[src/rtl/sat_pkg.sv]
// Shared defaults and helpers for the shared saturating-adder arbiter.
package sat_pkg;
  localparam int N_DEF    = 8;
  localparam int NREQ_DEF = 4;

  // Largest positive two's-complement value of width n: {0,1...1}
  function automatic logic [31:0] sat_max(input int n);
    return (32'h1 << (n - 1)) - 32'h1;
  endfunction

  // Most negative two's-complement value of width n: {1,0...0}
  function automatic logic [31:0] sat_min(input int n);
    return 32'h1 << (n - 1);
  endfunction

  function automatic int id_width(input int nreq);
    return (nreq <= 1) ? 1 : $clog2(nreq);
  endfunction
endpackage

[src/rtl/sat_add.sv]
// Combinational signed adder that clamps to the representable range on overflow.
module sat_add
  import sat_pkg::*;
#(
  parameter int N = N_DEF
) (
  input  logic signed [N-1:0] a,
  input  logic signed [N-1:0] b,
  output logic signed [N-1:0] sum,
  output logic                sat
);
  logic [N:0] w_raw;
  logic       w_ovf;

  assign w_raw = {a[N-1], a} + {b[N-1], b};
  // Sign-extended sum disagrees in its top two bits only when the operands overflowed.
  assign w_ovf = w_raw[N] != w_raw[N-1];
  assign sat   = w_ovf;

  always_comb begin
    sum = w_raw[N-1:0];
    if (w_ovf) sum = w_raw[N] ? N'(sat_min(N)) : N'(sat_max(N));
  end
endmodule

[src/rtl/sat_add_arb.sv]
// Round-robin arbiter feeding one shared saturating adder; two-stage pipeline.
module sat_add_arb
  import sat_pkg::*;
#(
  parameter int  N    = N_DEF,
  parameter int  NREQ = NREQ_DEF,
  localparam int IDW  = id_width(NREQ)
) (
  input  logic                   clk,
  input  logic                   rst_n,
  input  logic [NREQ-1:0]        req,
  input  logic [NREQ*N-1:0]      in1_flat,
  input  logic [NREQ*N-1:0]      in2_flat,
  output logic [NREQ-1:0]        gnt,
  output logic signed [N-1:0]    out,
  output logic                   out_valid,
  output logic [IDW-1:0]         out_id,
  output logic                   out_sat
);
  logic [IDW-1:0]      r_ptr;
  logic [IDW-1:0]      w_win;
  logic [IDW-1:0]      w_ptr_nxt;
  logic                w_any;
  logic                r_s1_valid;
  logic signed [N-1:0] r_s1_a;
  logic signed [N-1:0] r_s1_b;
  logic [IDW-1:0]      r_s1_id;
  logic signed [N-1:0] w_sum;
  logic                w_sat;
  logic signed [N-1:0] r_out;
  logic                r_out_valid;
  logic [IDW-1:0]      r_out_id;
  logic                r_out_sat;

  // ptr is always < NREQ, so one conditional subtract is enough to wrap.
  function automatic int wrap(input int v);
    return (v >= NREQ) ? v - NREQ : v;
  endfunction

  always_comb begin
    gnt   = '0;
    w_win = '0;
    w_any = 1'b0;
    for (int k = 0; k < NREQ; k++) begin
      if (!w_any && req[wrap(int'(r_ptr) + k)]) begin
        w_any = 1'b1;
        w_win = IDW'(wrap(int'(r_ptr) + k));
      end
    end
    if (w_any) gnt[w_win] = 1'b1;
  end

  assign w_ptr_nxt = (w_win == IDW'(NREQ - 1)) ? '0 : w_win + 1'b1;

  always_ff @(posedge clk or negedge rst_n) begin
    if (!rst_n) begin
      r_ptr      <= '0;
      r_s1_valid <= 1'b0;
      r_s1_a     <= '0;
      r_s1_b     <= '0;
      r_s1_id    <= '0;
    end else begin
      r_s1_valid <= w_any;
      if (w_any) begin
        r_ptr   <= w_ptr_nxt;
        r_s1_a  <= in1_flat[int'(w_win)*N +: N];
        r_s1_b  <= in2_flat[int'(w_win)*N +: N];
        r_s1_id <= w_win;
      end
    end
  end

  sat_add #(.N(N)) u_sat_add (
    .a   (r_s1_a),
    .b   (r_s1_b),
    .sum (w_sum),
    .sat (w_sat)
  );

  always_ff @(posedge clk or negedge rst_n) begin
    if (!rst_n) begin
      r_out       <= '0;
      r_out_valid <= 1'b0;
      r_out_id    <= '0;
      r_out_sat   <= 1'b0;
    end else begin
      r_out_valid <= r_s1_valid;
      if (r_s1_valid) begin
        r_out     <= w_sum;
        r_out_id  <= r_s1_id;
        r_out_sat <= w_sat;
      end
    end
  end

  assign out       = r_out;
  assign out_valid = r_out_valid;
  assign out_id    = r_out_id;
  assign out_sat   = r_out_sat;
endmodule

[config.mk]
export PLATFORM = asap7
export DESIGN_NAME = sat_add_arb
export DESIGN_NICKNAME = d
export VERILOG_FILES = /design/src/rtl/sat_pkg.sv /design/src/rtl/sat_add.sv /design/src/rtl/sat_add_arb.sv
export SDC_FILE = /design/constraint.sdc
export NUM_CORES = 1
export LEC_CHECK = 0
export BUFFER_PORTS_ARGS = -buffer_cell BUFx2_ASAP7_75t_R
export CAP_MARGIN = 10
export CORE_MARGIN = 1
export CORE_UTILIZATION = 32
export CORNER = WC
export DETAILED_ROUTE_END_ITERATION = 10
export SLEW_MARGIN = 20
export SYNTH_ARGS = -nofsm -noshare
export SYNTH_HDL_FRONTEND = slang
export SYNTH_HIERARCHICAL = 1
export SYNTH_MINIMUM_KEEP_SIZE = 0
export SYNTH_SLANG_ARGS = --single-unit
[constraint.sdc]
# times in ps, capacitances in fF
create_clock -name clk -period 1244 [get_ports clk]
set_input_delay 62.2 -clock clk [delete_from_list [all_inputs] [get_ports clk]]
set_output_delay 62.2 -clock clk [all_outputs]
set_load 5 [all_outputs]
==> flow_summary.ini, run 1 <==
[clock_tree]
clock_sinks = 33
cts_root_buffer = BUFx4
cts_htree_levels = 2
clk_path_buf_depth = 2
postCtsSetupRepairBufs = 0
cts_tree = done
numCtsBuffers = 5
cts_resized = 0
clkSlewWorstSetupHoldPaths_ps = 32
clk_latency_ps = 79
holdBufCountCts = 0

[detailed_routing]
ant_nets = 0
drtIter0Drc = 135
vias = 2999
detail_route.wl_per_cell_um = 1.935
drc_errors = 0
wl_um = 894
drt_first_pass_iters = 4
via_per_inst = 6.491

[synth]
synth_warnings = 33
seq_area_frac_synth_pct = 32.85
synthFlopType = DFFASRHQNx1
avgSynthCellArea_sq_um = 0.1395
synthArstFlopShare_pct = 100.0
yosys.area.top_type = DFFASRHQNx1
synthTopCellsByArea = DFFASRHQNx1, AO221x1, AND2x2
synth_top_area_share_pct = 32.85
synthCells = 273
synth.ff_latch_count = 33
netlist_area_sq_um = 38.08
yosysUniqueCellTypes = 38

[timing]
setup_violations = 0
relSlewSlack_pct = 26.94
drv_slew = 0
final.setup_skew_ps = 4.936
final_hold_viol_count = 0
final.setup.tns_ps = 0
rsz0062_at_grt = no
setup_slack_ps = 531.8
period_share_pct = 57.25
post-route-min-period_ps = 712.2
worst_pin_slew_ps = 233.8
max_freq_mhz = 1404

[global_route]
grt_pass1_vias = 2889
grt_pass1_wl_um = 1408
grt-ovfl-total = 0
grt_max_degree = 34
grtUsageTotal_pct = 6.584

[critical_path]
cp_data_arrival_time_ps = 764
worst-setup-path-type = reg2reg
start_kind = flop
r2r_slack_ps = 532
worst_setup_path_end_kind = flop
critPathMaxFanout = 7
worstPathRequired_ps = 1295

[job]
maxCapViolations = 0

[power_and_ir_drop]
p_leak_uw = 0.4247
power_density_mw_per_mm2 = 5073
irDropWorstVdd_mv = 2.392

[floorplanning]
fp.dieH_um = 12.91
die_area_sq_um = 166.6
io_pins = 86
core-area_sq_um = 117.2
fp.dieW_um = 12.91
initial_utilization_pct = 32.49
core.rowCount = 40

[layout]
area_delta_synth_final_pct = 25.08
n_antenna_cell = 0
finalNetCount = 453
drive_gt1_share_pct = 50.26
fillers = 620
final_area_sq_um = 47.63
fin_cells = 462
fin_util_pct = 40.63

[placement]
preCtsSetupSlack_ps = 532.1
dpl-instance-area_sq_um = 46.64
hpwl_um = 706.2
port_buffers = 85
post-place-cells = 454
gp_congestion = 0.5497

[status]
status = completed

[worst_hold_path]
min_path_type = in2async
[final cells by class]
class | instances | area [sq um] | area share, %
tap | 80 | 2.333 | 4.897
timing repair buffer | 85 | 6.197 | 13.01
multi-input combinational | 182 | 22.32 | 46.86
clock buffer | 8 | 0.9914 | 2.081
inverter | 41 | 1.837 | 3.857
sequential | 33 | 12.51 | 26.26
tie | 33 | 1.443 | 3.030
[critical path, cell delays in order (launching register included)]
cell,delay (ps)
DFFASRHQNx1,88
INVx1,48
OA22x2,51
AND3x1,41
OA31x2,47
MAJx2,38
MAJx2,37
FAx1,182
INVx1,53
OA21x2,42
OA22x2,32
AO21x1,27
[metal layers]
metal	vias to the layer above	part of all wire (%)	wire length [um]	track usage [%]
M7	-	0	0	0
M5	0	3.8	34	1.988
M1	1175	-	-	-
M6	0	0	0	0
M2	1608	38	338	14.53
M3	174	47	419	12.65
M4	42	11	102	3.223
[final timing paths]
| path | from | to | depth (start not counted) |
|---|---|---|---|
| max in group asynchronous | rst_n | r_s1_a[3] | 1 |
| hold / removal | rst_n | out_id[1] | 1 |
| min in group clk | in2_flat[12] | r_s1_b[4] | 3 |
| setup / recovery | r_s1_a[2] | out[5] | 11 |
| hold reg to reg | r_s1_id[1] | r_s1_id[1] | 1 |
| setup reg to reg | r_s1_a[2] | out[5] | 11 |
[power breakdown]
part	internal, uW	switching (uW)
Combinational	89.3	82.2
Sequential	45.3	4.76
Clock	11.5	8.17
Total	146	95.1
[registers in the layout, indices dropped and copies added (netlist names)]
signal,count
out,8
r_s1_a,8
r_s1_b,8
out_id,2
r_ptr,2
r_s1_id,2
out_sat,1
out_valid,1
r_s1_valid,1
[placed cells by master, fill, tap and decap left out, types with 2 or more instances in the layout]
cell and count:
BUFx2 86, INVx1 39, AO221x1 36, DFFASRHQNx1 33, TIEHIx1 33, AND2x2 31
OA211x2 17, AO21x1 17, AO22x2 11, OA21x2 8, AO22x1 8, XNOR2x2 8
NAND2x1 5, BUFx4 5, MAJx2 5, OAI21x1 4, NOR2x1 3, AND2x4 3
AND3x1 3, AO31x2 3, AOI21x1 2, BUFx10 2, OA22x2 2, OR2x4 2
XOR2x2 2, FAx1 2
[per-stage QoR]
stage	power [uW]	hold slack, ps
2_1_floorplan	201.9	33.95
3_3_place_gp	222.1	84.32
3_5_place_dp	223.5	84.99
4_1_cts	243.3	26.43
5_1_grt	253.3	28.70
6_report	241.7	21.62
[synth_stat cells (2+ instances only)]
cell type / instances
AND2x2: 31
AND2x4: 3
AND3x1: 3
AO21x1: 17
AO221x1: 36
AO22x1: 8
AO22x2: 11
AO31x2: 3
AOI21x1: 2
BUFx2: 10
BUFx3: 4
BUFx6f: 2
DFFASRHQNx1: 33
FAx1: 2
INVx1: 39
MAJx2: 5
NAND2x1: 5
NOR2x1: 3
OA211x2: 17
OA21x2: 8
OA22x2: 2
OAI21x1: 4
OR2x4: 2
XNOR2x2: 8
XOR2x2: 2
[logic make-up (layout without fill, tap and decap cells)]
family	after synthesis	after routing	share of synthesized area (%)
DFF	33	33	32.85
adders and majority gates	7	7	2.795
other	1	33	0.1149
and+or+nand+nor	53	53	13.40
xor gates and xnor gates	11	11	4.671
AOI/OAI and AO/OA	111	111	37.75
buffers and inverters	57	134	8.423
Power figures use the tool's default switching activity.
==> inputs of run 2 (changes only) <==
==> constraint.sdc (replaced) <==
# times in ps, capacitances in fF
create_clock -name clk -period 650 [get_ports clk]
set_input_delay 32.5 -clock clk [delete_from_list [all_inputs] [get_ports clk]]
set_output_delay 32.5 -clock clk [all_outputs]
set_load 5 [all_outputs]
==> flow_summary.ini, run 2 (same netlist as run 1, synthesis figures left out) <==
[status]
status = completed

[power_and_ir_drop]
power_density_mw_per_mm2 = 9775
p_leak_uw = 0.4382
irDropWorstVdd_mv = 5.553

[clock_tree]
cts_root_buffer = BUFx4
cts_htree_levels = 2
clk_latency_ps = 80
cts_resized = 0
clkSlewWorstSetupHoldPaths_ps = 34
clock_sinks = 33
clk_path_buf_depth = 2
numCtsBuffers = 5
cts_tree = done

[floorplanning]
fp.dieW_um = 12.91
fp.dieH_um = 12.91
core-area_sq_um = 117.2
initial_utilization_pct = 32.49
io_pins = 86
die_area_sq_um = 166.6
core.rowCount = 40

[global_route]
grt_max_degree = 34
grt-ovfl-total = 0
grt_pass1_vias = 2967
grt_pass1_wl_um = 1446
grtUsageTotal_pct = 6.773

[critical_path]
rr_worst_depth = 12
start_kind = flop
timing.rr.end = out[5]
timing.rr.start = r_s1_a[3]
cp_data_arrival_time_ps = 676
critPathMaxFanout = 6
startpoint = r_s1_a[3]
worstPathRequired_ps = 703
r2r_slack_ps = 26
worst_setup_path_end_kind = flop
worst-setup-path-type = reg2reg

[detailed_routing]
wl_um = 908
ant_nets = 0
detail_route.wl_per_cell_um = 1.924
via_per_inst = 6.544
drc_errors = 0
drt_first_pass_iters = 4
drtIter0Drc = 138
vias = 3089

[placement]
dpl-instance-area_sq_um = 47.27
post-place-cells = 461
port_buffers = 85
preCtsSetupSlack_ps = 4.579
gp_congestion = 0.5465
hpwl_um = 725.8

[timing]
final.setup_skew_ps = 5.393
setup_violations = 0
relSlewSlack_pct = 29.52
rsz0062_at_grt = no
post-route-min-period_ps = 623.7
period_share_pct = 95.96
drv_slew = 0
max_freq_mhz = 1603
final_hold_viol_count = 0
worst_pin_slew_ps = 225.5
setup_slack_ps = 26.26

[layout]
drive_gt1_share_pct = 53.57
mostFrequentLayoutCells = BUFx2, AO221x1, DFFASRHQNx1, TIEHIx1
final_area_sq_um = 48.49
n_antenna_cell = 0
fin_util_pct = 41.37
final_common_cell = BUFx2
fin_cells = 472
area_delta_synth_final_pct = 27.34
finalNetCount = 463

[worst_hold_path]
min_path_type = in2async

[job]
maxCapViolations = 0
[run 2: cell count changes in the layout (fill, tap and decap cells not counted)]
cell / delta
INVx2: +8
BUFx2: +9
INVx1: -8
INVx4: +1
[run 2: critical path: stages (launching register included)]
cell	delay (ps)
DFFASRHQNx1	90
INVx2	26
AO22x2	49
AND2x4	30
OA31x2	40
MAJx2	41
MAJx2	42
FAx1	108
BUFx2	51
INVx1	27
OA21x2	35
OA22x2	31
AO21x1	27
[run 2: what timing repair did]
item / CTS / global route
setup endpoints to repair: 0 / 6
hold buffers: 1 / 0
setup buffers: 0 / 2
hold endpoints to repair: 30 / 0
[run 2: how the worst max path moves through the flow]
| stage | slack [ps] | endpoint |
|---|---|---|
| after floorplan | -3 | out[5] |
| after detailed placement | 5 | out[5] |
| after global routing | 0.8 | out[5] |
| after CTS | 3 | out[5] |
| after global placement | 18 | out[5] |
| final | 26 | out[5] |
[run 2: per-stage QoR]
| step | hold slack, ps | power, uW | setup TNS (ps) |
|---|---|---|---|
| finish | 14.52 | 474.0 | 0 |
| global route | 11.63 | 495.5 | 0 |
| CTS | 14.37 | 473.2 | 0 |
| detailed placement | 85.03 | 434.7 | 0 |
| global placement | 84.56 | 432.1 | 0 |
| floorplan | 4.252 | 387.6 | -7.808 |
[run 2: metal layers]
layer / vias to the layer above / routed length (um) / global-route usage (%)
M7: - / 0 / 0
M6: 0 / 0 / 0
M5: 0 / 39 / 2.087
M4: 44 / 94 / 2.646
M3: 193 / 431 / 13.44
M2: 1656 / 343 / 15.00
M1: 1196 / - / -
[run 2: where the power goes]
part	switching (uW)	internal, uW	total (uW)	leakage (uW)
clock network	17.3	21.5	38.8	0.0182
logic	160	178	338	0.336
registers	10.5	86.5	97.2	0.0836
total	187	286	474	0.438
[run 2: final cells by class]
class	count	area (sq um)
fillers	623	68.73
multi-input cells	182	22.32
flip-flops and latches	33	12.51
repair buffers	95	6.926
well taps	80	2.333
inverters	41	1.954
tie cells	33	1.443
clock buffers	7	0.9185
clock inverters	1	0.08748
==> inputs of run 3 (changes only) <==
--- a/config.mk
+++ b/config.mk
@@ -11,7 +11,8 @@
 export CORE_UTILIZATION = 32
 export CORNER = WC
 export DETAILED_ROUTE_END_ITERATION = 10
-export SLEW_MARGIN = 20
+export MAX_ROUTING_LAYER = M5
+export SLEW_MARGIN = 5
 export SYNTH_ARGS = -nofsm -noshare
 export SYNTH_HDL_FRONTEND = slang
 export SYNTH_HIERARCHICAL = 1
==> flow_summary.ini, run 3 (same netlist as run 1, synthesis figures left out) <==
[floorplanning]
core.rowCount = 40
fp.dieW_um = 12.91
die_area_sq_um = 166.6
core-area_sq_um = 117.2
initial_utilization_pct = 32.49
io_pins = 86
fp.dieH_um = 12.91

[clock_tree]
cts_tree = done
numCtsBuffers = 5
clk_path_buf_depth = 2
clk_latency_ps = 81
cts_root_buffer = BUFx4
cts_resized = 0
clock_sinks = 33
cts_htree_levels = 2
clkSlewWorstSetupHoldPaths_ps = 36

[power_and_ir_drop]
switching_share_pct = 39.38
finalPower_uw = 472.7
p_int_uw = 286.1
p_comb_share_pct = 71.2
seqPwrFrac_pct = 20.5
power_density_mw_per_mm2 = 9747
clkPwrFrac_pct = 8.3
irDropWorstVdd_mv = 6.080
p_leak_uw = 0.4382
switchingPower_uw = 186.2

[critical_path]
cp-endpoint = out[5]
worst_setup_path_end_kind = flop
start_kind = flop
worst-setup-path-type = reg2reg
r2r_slack_ps = 24
cp_data_arrival_time_ps = 679
startpoint = r_s1_a[3]
rr_worst_depth = 12
timing.rr.end = out[5]
timing.rr.start = r_s1_a[3]
worstPathRequired_ps = 702
critPathMaxFanout = 6

[layout]
fillers = 608
finalNetCount = 463
area_delta_synth_final_pct = 27.34
n_antenna_cell = 0
final_common_cell = BUFx2
mostFrequentLayoutCells = BUFx2, AO221x1, DFFASRHQNx1, TIEHIx1
drive_gt1_share_pct = 53.57
fin_cells = 472

[timing]
relSlewSlack_pct = 30.64
final.setup.tns_ps = 0
period_share_pct = 96.35
final.setup_skew_ps = 5.448
worst_pin_slew_ps = 222.0
post-route-min-period_ps = 626.3
rsz0062_at_grt = no
drv_slew = 0
max_freq_mhz = 1597
final_hold_viol_count = 0
setup_slack_ps = 23.71
hold_ws_ps = 11.86
setup_violations = 0

[placement]
preCtsSetupSlack_ps = 4.550
hpwl_um = 727.1
post-place-cells = 461
gp_congestion = 0.5691
port_buffers = 85

[worst_hold_path]
min_path_type = in2async

[detailed_routing]
wl_um = 901
drtIter0Drc = 116
via_per_inst = 6.468
vias = 3053
drt_first_pass_iters = 5
ant_nets = 0
detail_route.wl_per_cell_um = 1.909
drc_errors = 0

[global_route]
grt-ovfl-total = 0
grt_max_degree = 34
grt_pass1_wl_um = 1426
grt_pass1_vias = 2926
grtUsageTotal_pct = 8.720

[status]
status = completed

[job]
maxCapViolations = 0
[run 3: worst min-delay path by stage]
stage                             from          to  cells past startpoint
final                            rst_n   out_id[0]                      2
after global routing      in1_flat[13]   r_s1_a[5]                      3
after CTS                 in1_flat[13]   r_s1_a[5]                      3
after detailed placement    r_s1_id[1]  r_s1_id[1]                      1
after global placement      r_s1_id[0]  r_s1_id[0]                      1
after floorplan                  rst_n      out[0]                      0
[run 3: worst max-delay path: stages (launching register included)]
cell,delay (ps)
DFFASRHQNx1,90
INVx2,26
AO22x2,48
AND2x4,30
OA31x2,40
MAJx2,42
MAJx2,42
FAx1,111
BUFx2,51
INVx1,27
OA21x2,35
OA22x2,31
AO21x1,26
[run 3: per-stage QoR]
step / cell area, sq um / utilization, %
after global placement: 47.27 / 40.32
after CTS: 48.35 / 41.24
final: 48.49 / 41.37
after floorplan: 39.60 / -
after global routing: 48.49 / 41.37
after detailed placement: 47.27 / 40.32
[run 3: layer usage]
| metal | vias up | wire length [um] | track usage (%) |
|---|---|---|---|
| M1 | 1195 | - | - |
| M2 | 1615 | 360 | 15.26 |
| M3 | 193 | 417 | 13.05 |
| M4 | 50 | 80 | 2.213 |
| M5 | 0 | 43 | 2.236 |
| M6 | 0 | 0 | - |
| M7 | - | 0 | - |
[run 3: layout make-up]
class / instances / area [sq um] / share of cell area (%)
Multi-Input combinational cell: 182 / 22.32 / 46.03
Sequential cell: 33 / 12.51 / 25.80
Timing Repair Buffer: 95 / 6.926 / 14.28
Tap cell: 80 / 2.333 / 4.811
Inverter: 41 / 1.954 / 4.029
Tie cell: 33 / 1.443 / 2.977
Clock buffer: 7 / 0.9185 / 1.894
Clock inverter: 1 / 0.08748 / 0.1804
[run 3: what timing repair did]
action                                  4_1_cts  5_1_grt
hold endpoints to repair                     26        0
endpoints found under the setup margin        0        6
setup buffers                                 0        2
hold buffers                                  1        0
[run 3: power groups by stage]
stage | clock, uW | combinational, uW | sequential [uW]
CTS | 39.3 | 337 | 97.3
global route | 41.0 | 355 | 98.3
floorplan | 0 | 290 | 97.6
finish | 39.0 | 337 | 97.0
detailed placement | 0 | 336 | 98.7
global placement | 0 | 334 | 98.5
